## config.mk

```make
export PLATFORM = ihp-sg13g2
export DESIGN_NAME = clock_time_ctrl
export DESIGN_NICKNAME = d
export VERILOG_FILES = /design/src/rtl/clock_time_ctrl.sv
export SDC_FILE = /design/constraint.sdc
export NUM_CORES = 1
export LEC_CHECK = 0
export BUFFER_PORTS_ARGS = -buffer_cell sg13g2_buf_1
export CORE_ASPECT_RATIO = 1.1
export CORE_MARGIN = 20
export CORE_UTILIZATION = 38
export DETAILED_ROUTE_END_ITERATION = 10
export SYNTH_ARGS = -nofsm -noshare
export SYNTH_HDL_FRONTEND = slang
export SYNTH_SLANG_ARGS = --single-unit
export TNS_END_PERCENT = 1
```

## constraint.sdc

```tcl
create_clock -name Clock -period 1.5 [get_ports Clock]
set_clock_uncertainty 0.15 [all_clocks]
set_input_delay 0.3 -clock Clock [delete_from_list [all_inputs] [get_ports Clock]]
set_output_delay 0.3 -clock Clock [all_outputs]
set_load 0.05 [all_outputs]
```

## src/rtl/clock_time_ctrl.sv

```systemverilog
// clock_time_ctrl: HH:MM timekeeping plus RUN/SET_HOUR/SET_MIN controller for
// the LED clock. Produces BCD digits, per-digit blanking and colon for the
// display multiplexer. Optional macro TWELVE_HOUR_EN selects a 12-hour clock
// with PM indicator and hour-tens leading-zero suppression.
module clock_time_ctrl #(
   parameter int unsigned HALF_SEC_DIV = 5_000_000
) (
   input  logic       Clock,
   input  logic       Reset_n,
   input  logic       btn_mode,
   input  logic       btn_inc,
   output logic [3:0] hourten,
   output logic [3:0] hourone,
   output logic [3:0] mintens,
   output logic [3:0] minones,
   output logic [3:0] blank,
   output logic       colon,
   output logic       pm,
   output logic [1:0] mode_state
);

   localparam int unsigned PW = (HALF_SEC_DIV > 2) ? $clog2(HALF_SEC_DIV) : 1;
   localparam logic [PW-1:0] PRESC_LAST = PW'(HALF_SEC_DIV - 1);

`ifdef TWELVE_HOUR_EN
   localparam logic [7:0] HOUR_RST = 8'h12;
`else
   localparam logic [7:0] HOUR_RST = 8'h00;
`endif

   typedef enum logic [1:0] {
      RUN      = 2'b00,
      SET_HOUR = 2'b01,
      SET_MIN  = 2'b10
   } state_t;

   state_t        state_q, state_d;
   logic [PW-1:0] presc_q, presc_d;
   logic          phase_q, phase_d;
   logic [5:0]    sec_q, sec_d;
   logic [7:0]    hour_q, hour_d;
   logic [7:0]    min_q, min_d;
   logic          pm_q, pm_d;
   logic [3:0]    blank_q, blank_d;
   logic          colon_q, colon_d;

   logic mode_s1_q, mode_s2_q, mode_dly_q;
   logic inc_s1_q, inc_s2_q, inc_dly_q;
   logic mode_edge, inc_edge, half_tick, sec_tick;

   // BCD hour increment with range wrap
   function automatic logic [7:0] hour_inc(input logic [7:0] h);
`ifdef TWELVE_HOUR_EN
      if (h == 8'h12)
         return 8'h01;
`else
      if (h == 8'h23)
         return 8'h00;
`endif
      else if (h[3:0] == 4'd9)
         return {h[7:4] + 4'd1, 4'd0};
      else
         return {h[7:4], h[3:0] + 4'd1};
   endfunction

   // BCD minute increment, 59 wraps to 00
   function automatic logic [7:0] min_inc(input logic [7:0] m);
      if (m == 8'h59)
         return 8'h00;
      else if (m[3:0] == 4'd9)
         return {m[7:4] + 4'd1, 4'd0};
      else
         return {m[7:4], m[3:0] + 4'd1};
   endfunction

   assign mode_edge = mode_s2_q & ~mode_dly_q;
   assign inc_edge  = inc_s2_q & ~inc_dly_q;
   assign half_tick = (presc_q == PRESC_LAST);
   assign sec_tick  = half_tick & phase_q;

   // Button synchronisers and rising-edge delay flops
   always_ff @(posedge Clock or negedge Reset_n) begin
      if (!Reset_n) begin
         mode_s1_q  <= 1'b0;
         mode_s2_q  <= 1'b0;
         mode_dly_q <= 1'b0;
         inc_s1_q   <= 1'b0;
         inc_s2_q   <= 1'b0;
         inc_dly_q  <= 1'b0;
      end else begin
         mode_s1_q  <= btn_mode;
         mode_s2_q  <= mode_s1_q;
         mode_dly_q <= mode_s2_q;
         inc_s1_q   <= btn_inc;
         inc_s2_q   <= inc_s1_q;
         inc_dly_q  <= inc_s2_q;
      end
   end

   // Mode sequencing on mode-button edges
   always_comb begin
      state_d = state_q;
      if (mode_edge) begin
         case (state_q)
            RUN:      state_d = SET_HOUR;
            SET_HOUR: state_d = SET_MIN;
            default:  state_d = RUN;
         endcase
      end
   end

   // Timebase, time advance and set-mode edits
   always_comb begin
      presc_d = half_tick ? '0 : presc_q + PW'(1);
      phase_d = phase_q ^ half_tick;
      sec_d   = sec_q;
      min_d   = min_q;
      hour_d  = hour_q;
      pm_d    = pm_q;
      case (state_q)
         RUN: begin
            if (sec_tick) begin
               if (sec_q == 6'd59) begin
                  sec_d = '0;
                  if (min_q == 8'h59) begin
                     min_d  = 8'h00;
                     hour_d = hour_inc(hour_q);
`ifdef TWELVE_HOUR_EN
                     if (hour_q == 8'h11) pm_d = ~pm_q;
`endif
                  end else begin
                     min_d = min_inc(min_q);
                  end
               end else begin
                  sec_d = sec_q + 6'd1;
               end
            end
         end
         SET_HOUR: begin
            if (inc_edge && !mode_edge) begin
               hour_d = hour_inc(hour_q);
`ifdef TWELVE_HOUR_EN
               if (hour_q == 8'h11) pm_d = ~pm_q;
`endif
            end
         end
         SET_MIN: begin
            if (mode_edge) begin
               // returning to RUN restarts the second from zero
               sec_d   = '0;
               presc_d = '0;
               phase_d = 1'b0;
            end else if (inc_edge) begin
               min_d = min_inc(min_q);
            end
         end
         default: ;
      endcase
   end

   // Display controls derived from next state so they align with the digits
   always_comb begin
      colon_d = 1'b1;
      blank_d = '0;
      case (state_d)
         RUN:      colon_d = ~phase_d;
         SET_HOUR: if (phase_d) blank_d = 4'b1100;
         SET_MIN:  if (phase_d) blank_d = 4'b0011;
         default:  ;
      endcase
`ifdef TWELVE_HOUR_EN
      if (hour_d[7:4] == 4'd0) blank_d[3] = 1'b1;
`endif
   end

   // State, time and display registers
   always_ff @(posedge Clock or negedge Reset_n) begin
      if (!Reset_n) begin
         state_q <= RUN;
         presc_q <= '0;
         phase_q <= 1'b0;
         sec_q   <= '0;
         min_q   <= 8'h00;
         hour_q  <= HOUR_RST;
         pm_q    <= 1'b0;
         blank_q <= '0;
         colon_q <= 1'b1;
      end else begin
         state_q <= state_d;
         presc_q <= presc_d;
         phase_q <= phase_d;
         sec_q   <= sec_d;
         min_q   <= min_d;
         hour_q  <= hour_d;
         pm_q    <= pm_d;
         blank_q <= blank_d;
         colon_q <= colon_d;
      end
   end

   assign hourten    = hour_q[7:4];
   assign hourone    = hour_q[3:0];
   assign mintens    = min_q[7:4];
   assign minones    = min_q[3:0];
   assign blank      = blank_q;
   assign colon      = colon_q;
   assign pm         = pm_q;
   assign mode_state = state_q;

endmodule

```

==> reports/metrics.yaml, run 1 <==
status: "finished with violations"
violations: "fanout limit"
tns_ns: 0
drv_slew: 0
ys_ff_latch: 57
drtAntennaViolNets: 0
syn_nets: 282
slowest_delay_ns: 0.18
final_cell_mix: "buf_1 (73), dfrbpq_1 (56), nor2_1 (41)"
antennaDiodeCount: 0
drive_gt1_share_pct: 9.52
die-area_mm2: 0.0238
core_mm2: 0.0123
min_to: "mode_s2_q$_DFF_PN0_"
initial_core_util_pct: 40.3
layout_commonest_cell: "buf_1"
clock-sinks: 57
relSlewSlack_pct: 89.8
crit_arrival_ns: 1.55
cap_violations: 0
pin_count: 28
final_hold_viol_count: 0
worstMarginPinSlew_ns: 0.255
hold_path_class: "flip-flop to flip-flop"
grt_max_degree: 17
r2r-end: "hour_q[7]$_DFFE_PN0P_"
vias_per_cell: 5.68
fin_ws_ns: 0.0131
die_w_um: 149
cts_tree: "built"
min_period_ns: 1.49
reg2reg_setup_slack_ns: 0.01
dr.pass1.iters: 4
cp-end-kind: "flip-flop"
grt.total_usage_pct: 4.96
crit_fanout: 8
io_buffers: 26
hpwl_mm: 6.02
setup_viol: 0
drt_iter0_markers: 123
path_cells: "nand4_1 > nor4_2 > nand3_1 > o21ai_1 > buf_2 > buf_8 > nand4_1 > xnor2_1"
yosysTopAreaCell: "dfrbpq_1"
worst_ep_required_time_ns: 1.56
ys_types: 28
grt_setup_unrepaired: "yes"
grt.overflow.total: 0
htree_levels: 4
p_leak_nw: 419
cts-root-buf: "buf_4"
slowest_stage: "dfrbpq_1"
clk_pin_slew_ns: 0.03
die_h_um: 160
area_growth_pct: 22.1
critical_path_class: "flip-flop to flip-flop"
clk_latency_ns: 0.33
ir_drop_v: 0.0150
power.density_mw_per_mm2: 748
drc: 0
wire_per_inst_um: 21.3
synth_seq_area_share_pct: 56.4
drv_fanout: 1
rows: 30
grt_first_pass_wirelength_mm: 13.2
r2r_start: "presc_q[1]$_DFF_PN0_"
synth_area_leaders: "dfrbpq_1 (56%), nor2_1 (6.0%), xnor2_1 (4.4%)"
hold_start: "mode_s1_q$_DFF_PN0_"
syn_avg_cell_area_um2: 17.8
n_tap_cell: 0
min_period_over_period_pct: 99.1
synth_top_area_share_pct: 56.4
rr_worst_depth: 8
design_area_mm2: 0.00605
pre_cts_slack_ns: -0.0228
whs_path_depth: 0
clockBufferDepth: 2
nets: 377
postSynthCellCount: 278
crit_path_frequent_cell: "nand4_1"
netlist_area_mm2: 0.00495
startpoint_type: "flip-flop"
vias: 2147
antenna_found_initial: 0
finalWirelength_mm: 8.05
yosys_warnings: 1
cts_buffers: 17
gp_congestion: 0.485
grt_pass1_vias: 2245
placed_cell_area_mm2: 0.00553
max_clock_freq_mhz: 673
per-stage QoR:
step / utilization [%] / power (W) / cells / hold WS [ns]
after detailed placement: 44.9 / 0.00328 / 350 / 0.0379
after global routing: 49.2 / 0.00472 / 378 / 0.0519
after CTS: 48.8 / 0.00457 / 377 / 0.0498
final: 49.2 / 0.00452 / 378 / 0.0460
after global placement: 44.9 / 0.00326 / 350 / 0.0368
after floorplan: - / 0.00303 / 278 / 0.0336
sequential cells by signal, summed over array words and instances, names as in the netlist, 2 cells and up:
name,cells
sec_q,6
mode_state,2
blank,2
hour_q,8
presc_q,23
min_q,8
per-layer routing:
metal | GRT usage, % | routed length [um] | up-vias
Metal1 | - | - | 1180
Metal2 | 12.3 | 4510 | 942
Metal3 | 7.97 | 3460 | 25
Metal4 | 0 | 81 | 0
Metal5 | 0 | 0 | -
power breakdown:
part / internal [W] / switching [W]
Sequential: 0.00236 / 0.000117
Combinational: 0.000274 / 0.000508
Clock: 0.000816 / 0.000450
Total: 0.00345 / 0.00107
critical path, delay by kind of cell (launching register included):
family	cells	cell delay (ns)
AO/OA/AOI/OAI	1	0.12
flip-flops	1	0.18
buffers and inverters	2	0.19
XOR/XNOR	1	0.12
AND/OR/NAND/NOR	4	0.61
synth_stat cells:
master and n:
nor2_1 41, nand2b_1 17, inv_1 8, nor4_1 4, nand4_1 12, and2_1 8, nor4_2 1, xnor2_1 15
nand2_1 24, nand3_1 11, dfrbpq_1 57, a21oi_1 5, xor2_1 15, mux2_1 6, and4_1 3, nand3b_1 3
buf_1 6, a22oi_1 1, nor2b_1 5, or3_1 1, a21o_1 2, tielo 1, or4_1 1, o21ai_1 14
nor3_1 10, buf_2 2, and3_1 3, or2_1 2
worst max path at each step:
stage	startpoint	end	slack [ns]	cells after the start
after floorplan	presc_q[0]$_DFF_PN0_	hour_q[7]$_DFFE_PN0P_	0.009	7
after global placement	presc_q[8]$_DFF_PN0_	hour_q[7]$_DFFE_PN0P_	0.04	8
after detailed placement	presc_q[8]$_DFF_PN0_	hour_q[7]$_DFFE_PN0P_	-0.02	8
after CTS	presc_q[1]$_DFF_PN0_	hour_q[7]$_DFFE_PN0P_	-0.02	8
after global routing	presc_q[1]$_DFF_PN0_	min_q[2]$_DFFE_PN0P_	-0.12	6
final	presc_q[1]$_DFF_PN0_	hour_q[7]$_DFFE_PN0P_	0.01	8
cells by family after synthesis:
| group | Yosys count | share of synthesized area, % |
|---|---|---|
| buf+inv | 16 | 2.12 |
| xor+xnor | 30 | 8.79 |
| mux | 6 | 2.20 |
| compound gates | 22 | 4.21 |
| simple gates | 146 | 26.2 |
| other cells | 1 | 0.147 |
| flops | 57 | 56.4 |
timing repair:
item	in CTS	in global routing
pin swaps	4	7
endpoints found under the setup margin	4	33
hold buffers	2	0
hold endpoints to repair	2	0
gates resized for setup	1	8
setup buffers	1	1
layout make-up:
| type | instances | area, um2 |
|---|---|---|
| clock buffer | 17 | 392 |
| clock inverter | 7 | 38.1 |
| fill | 725 | 6250 |
| inverter | 8 | 43.5 |
| multi-input combinational | 204 | 2100 |
| sequential | 57 | 2790 |
| tie | 1 | 7.26 |
| timing repair buffer | 84 | 679 |
(Power assumes the default switching activity.)
==> inputs of run 2 (changes only) <==
- SETUP_SLACK_MARGIN: not set -> 0.15
==> run 2 against run 1 <==
Effect of this change: maximum frequency about the same; largest power group unchanged; total power rose by 1.6%; critical endpoint is now hour_q[3]$_DFFE_PN0P_; largest cell class unchanged; count of clock-buffer cells in the layout increased by 8; flip-flop and latch count unchanged; sequential power hardly changed; the flow still finishes with violations (fanout limit); worst setup slack gained 0.0013 ns; cell count up 0.79%; utilization up 0.16 points; final area up 0.33%; global-route usage is 0.12 points lower.
==> reports/metrics.yaml, run 2 (synthesis results as in run 1) <==
power.density_mw_per_mm2: 758
gp_congestion: 0.487
wl_metal3_mm: 3.44
cts_tree: "built"
ir_drop_v: 0.00443
cap_violations: 0
drv_fanout: 1
io_buffers: 26
antennaDiodeCount: 0
grt_max_degree: 17
n_tap_cell: 0
pre_cts_slack_ns: -0.0155
grt_pass1_vias: 2127
grt_setup_unrepaired: "yes"
hpwl_mm: 5.97
setup_viol: 0
core_mm2: 0.0123
relSlewSlack_pct: 88.7
clk_latency_ns: 0.33
die-area_mm2: 0.0238
min_period_over_period_pct: 99.0
clockBufferDepth: 2
wire_per_inst_um: 21.0
cp-end-kind: "flip-flop"
layout_commonest_cell: "buf_1"
drt_iter0_markers: 85
max_clock_freq_mhz: 673
die_h_um: 160
drive_gt1_share_pct: 10.8
pin_count: 28
critical_path_class: "flip-flop to flip-flop"
hold_slack_ns: 0.0422
largestRegisters: "presc_q: 23 flops, hour_q: 8 flops, min_q: 8 flops"
clk_pin_slew_ns: 0.03
dr_wl_metal4_um: 130
drv_slew: 0
area_growth_pct: 22.5
grt.total_usage_pct: 4.84
min_period_ns: 1.49
die_w_um: 149
final_cell_mix: "buf_1 (76), dfrbpq_1 (51), nor2_1 (39)"
power.total_w: 0.00460
drc: 0
vias_per_cell: 5.57
drtAntennaViolNets: 0
top_register: "presc_q"
worst_ep_required_time_ns: 1.56
fin_ws_ns: 0.0145
tns_ns: 0
worstMarginPinSlew_ns: 0.282
initial_core_util_pct: 40.3
metal2Wirelength_mm: 4.42
violations: "fanout limit"
crit_arrival_ns: 1.54
grt.overflow.total: 0
grt_first_pass_wirelength_mm: 12.8
clock-sinks: 57
cts-root-buf: "buf_4"
dr.pass1.iters: 4
p_leak_nw: 420
vias: 2123
crit_fanout: 8
hold_path_class: "flip-flop to flip-flop"
htree_levels: 4
final_hold_viol_count: 0
largest_reg_flops: 23
nets: 372
rows: 30
postCtsSetupRepairBufs: 0
finalWirelength_mm: 7.99
antenna_found_initial: 0
cts_buffers: 17
status: "finished with violations"
startpoint_type: "flip-flop"
fin_util_pct: 49.3
==> run 2: cell count changes in the layout (fill, tap and decap cells not counted) <==
cell | before | now
dfrbpq_1 | 56 | 51
dfrbpq_2 | 1 | 6
buf_1 | 73 | 76
nor2_1 | 41 | 39
nor2_2 | 0 | 2
buf_4 | 2 | 3
buf_8 | 18 | 17
nand2_1 | 23 | 24
nand2_2 | 1 | 0
nand2b_1 | 16 | 17
nand2b_2 | 1 | 0
==> run 2: final cells by class <==
cell class                 instances  area (um2)
clock buffer                      25         450
clock inverter                     7        38.1
fill                             721        6230
inverter                           8        43.5
multi-input combinational        204        2090
sequential                        57        2800
tie                                1        7.26
timing repair buffer              79         633
==> run 2: metrics by stage <==
| stage | std cells | instance area [um2] |
|---|---|---|
| after global routing | 381 | 6070 |
| after detailed placement | 347 | 5500 |
| after CTS | 381 | 6030 |
| final | 381 | 6070 |
| after floorplan | 278 | 4970 |
| after global placement | 347 | 5500 |
==> run 2: per-layer routing <==
layer   up-vias  GRT usage, %  share of wire (%)
Metal5        -             0                  0
Metal4        0             0                1.6
Metal3       26          7.58                 43
Metal2      919          12.3                 55
Metal1     1178             -                  -
==> run 2: critical path, cell delays in order, from the launching register on <==
cell,delay [ns]
dfrbpq_2,0.18
nand4_1,0.17
nor4_2,0.17
nand3_1,0.13
o21ai_1,0.15
buf_4,0.15
buf_1,0.09
nand4_1,0.12
nand2b_1,0.05
==> run 2: path summary, 6_finish.rpt <==
check | start | endpoint | slack (ns) | depth (start not counted)
max | presc_q[3]$_DFF_PN0_ | hour_q[3]$_DFFE_PN0P_ | 0.01 | 8
min | inc_s1_q$_DFF_PN0_ | inc_s2_q$_DFF_PN0_ | 0.04 | 0
max reg2reg | presc_q[3]$_DFF_PN0_ | hour_q[3]$_DFFE_PN0P_ | 0.01 | 8
min reg2reg | inc_s1_q$_DFF_PN0_ | inc_s2_q$_DFF_PN0_ | 0.04 | 0
max in group asynchronous | Reset_n | presc_q[15]$_DFF_PN0_ | 0.71 | 3
min in group asynchronous | Reset_n | hour_q[2]$_DFFE_PN0P_ | 0.18 | 1
==> run 2: repair_timing <==
item / in CTS / in global routing
gates resized for setup: 1 / 9
pin swaps: 0 / 4
endpoints found under the hold margin: 2 / 0
hold buffers: 2 / 0
setup endpoints to repair: 40 / 45
==> run 2: report_power, final <==
part	total [W]	internal, W	switching, W
clock	0.00133	0.000875	0.000455
combinational	0.000771	0.000264	0.000507
sequential	0.00250	0.00237	0.000125
total	0.00460	0.00351	0.00109
==> inputs of run 3 (changes only) <==
- BUFFER_PORTS_ARGS: -buffer_cell sg13g2_buf_1 -> -buffer_cell sg13g2_buf_2
- SKIP_CTS_REPAIR_TIMING: not set -> 1
==> run 3 against run 2 <==
Effect of this change: the run ends with fanout limit, setup timing unresolved; register-to-register slack worse by 0.03 ns; worst setup slack worse by 0.029 ns; global-route usage is 0.11 points lower; flip-flop and latch count stayed put; count of clock-buffer cells in the layout is 1 lower; non-clock buffer count stayed put; utilization is 0.24 points higher; via count is 0.66% lower; sequential share of layout area is 0.22 points lower; wire length is 2.7% lower; cell count is 0.26% lower; critical path type unchanged; largest power group unchanged.
==> reports/metrics.yaml, run 3 (synthesis results as in run 1) <==
status: "finished with violations"
violations: "fanout limit, setup timing"
vias: 2109
antennaDiodeCount: 0
nets: 372
final_hold_viol_count: 0
r2r_start: "presc_q[1]$_DFF_PN0_"
finalWirelength_mm: 7.78
vias_per_cell: 5.55
placed_cell_area_mm2: 0.00553
grt.total_usage_pct: 4.74
crit_arrival_ns: 1.57
relSlewSlack_pct: 88.8
reg2reg_setup_slack_ns: -0.01
p_sw_w: 0.00109
grt_setup_unrepaired: "yes"
layout_commonest_cell: "dfrbpq_1"
p_leak_nw: 422
area_growth_pct: 23.1
slowest_stage: "and4_1"
startpoint_type: "flip-flop"
grt_max_degree: 17
min_period_ns: 1.51
grt_pass1_vias: 2164
io_buffers: 26
dr_wl_metal4_um: 97
setup_viol: 2
rows: 30
worstMarginPinSlew_ns: 0.282
top_register: "presc_q"
die-area_mm2: 0.0238
fill_cells: 703
rr_worst_depth: 7
final_cell_mix: "dfrbpq_1 (51), buf_1 (48), nor2_1 (40)"
initial_core_util_pct: 40.3
cts-root-buf: "buf_4"
largestRegisters: "presc_q: 23 flops, hour_q: 8 flops, min_q: 8 flops"
pwr-share-clk_pct: 28.8
cts_tree: "built"
cp-end-kind: "flip-flop"
power.total_w: 0.00462
crit_path_start: "presc_q[1]$_DFF_PN0_"
max_clock_freq_mhz: 660
grt.overflow.total: 0
cap_violations: 0
tns_ns: -0.0218
p_sw_share_pct: 23.5
fin_ws_ns: -0.0147
design_area_mm2: 0.00610
clk_pin_slew_ns: 0.03
gp_congestion: 0.482
min_period_over_period_pct: 101
drv_fanout: 1
worst_ep_required_time_ns: 1.55
ir_drop_v: 0.00606
path_cells: "nand4_1 > nor4_2 > and4_1 > buf_2 > or2_1 > nand3b_1 > o21ai_1"
r2r-end: "sec_q[5]$_DFFE_PN0P_"
largest_reg_flops: 23
die_h_um: 160
cts_buffers: 17
wl_metal3_mm: 3.45
core_mm2: 0.0123
crit_fanout: 4
metal2Wirelength_mm: 4.23
drv_slew: 0
drc: 0
pin_count: 28
antenna_found_initial: 0
pwr-share-seq_pct: 53.9
drive_gt1_share_pct: 17.4
clockBufferDepth: 2
critical_path_class: "flip-flop to flip-flop"
cp-endpoint: "sec_q[5]$_DFFE_PN0P_"
hold_slack_ns: 0.0427
slowest_delay_ns: 0.24
dr.pass1.iters: 4
die_w_um: 149
drt_iter0_markers: 72
p_comb_share_pct: 17.3
power.density_mw_per_mm2: 758
htree_levels: 4
hold_path_class: "flip-flop to flip-flop"
grt_first_pass_wirelength_mm: 12.5
wire_per_inst_um: 20.5
hold_start: "inc_s1_q$_DFF_PN0_"
clk_latency_ns: 0.34
hpwl_mm: 5.85
power.internal_w: 0.00354
n_tap_cell: 0
clock-sinks: 57
drtAntennaViolNets: 0
run 3: cell count changes in the layout (fill, tap and decap cells not counted):
cell     before  now
buf_1        76   48
buf_2         6   33
and4_1        2    3
and4_2        1    0
nand2_1      24   23
nand2_2       0    1
nor2_1       39   40
nor2_2        2    1
nor4_1        2    3
nor4_2        3    2
run 3: layout make-up:
cell class,count,area (um2),share of cell area [%]
inverters,8,43.5,0.714
flip-flops and latches,57,2800,46.0
clock buffers,24,443,7.26
clock inverters,7,38.1,0.625
tie cells,1,7.26,0.119
multi-input cells,204,2080,34.1
repair buffers,79,682,11.2
run 3: per-stage QoR:
step	utilization (%)	std cells	worst slack (ns)
detailed placement	45.0	346	0.00570
floorplan	-	278	0.0364
CTS	48.9	377	0.00907
global route	49.6	380	-0.123
finish	49.6	380	-0.0147
global placement	45.0	346	0.0454
run 3: power by group through the flow:
stage               Clock (W)  Sequential, W  Combinational [W]
detailed placement          0        0.00251           0.000794
floorplan                   0        0.00273           0.000309
global route          0.00143        0.00252           0.000871
global placement            0        0.00251           0.000783
finish                0.00133        0.00249           0.000802
CTS                   0.00136        0.00249           0.000797
run 3: how the worst min path moves through the flow:
stage,to,slack [ns],cells past startpoint
finish,inc_s2_q$_DFF_PN0_,0.04,0
detailed placement,inc_s2_q$_DFF_PN0_,0.04,0
global route,presc_q[3]$_DFF_PN0_,0.03,1
CTS,mode_s1_q$_DFF_PN0_,-0.11,1
global placement,inc_s2_q$_DFF_PN0_,0.04,0
floorplan,inc_s2_q$_DFF_PN0_,0.03,0
run 3: critical path: cells and delay by family, from the launching register on:
kind            cells  cell delay, ns
flops               1            0.18
compound gates      1            0.11
buf+inv             1            0.11
simple gates        5            0.82
run 3: routing by layer:
| metal | GRT usage (%) | part of all wire, % | vias to the layer above |
|---|---|---|---|
| Metal5 | 0 | 0 | - |
| Metal4 | 0 | 1.2 | 0 |
| Metal3 | 7.45 | 44 | 16 |
| Metal2 | 12.0 | 54 | 922 |
| Metal1 | - | - | 1171 |
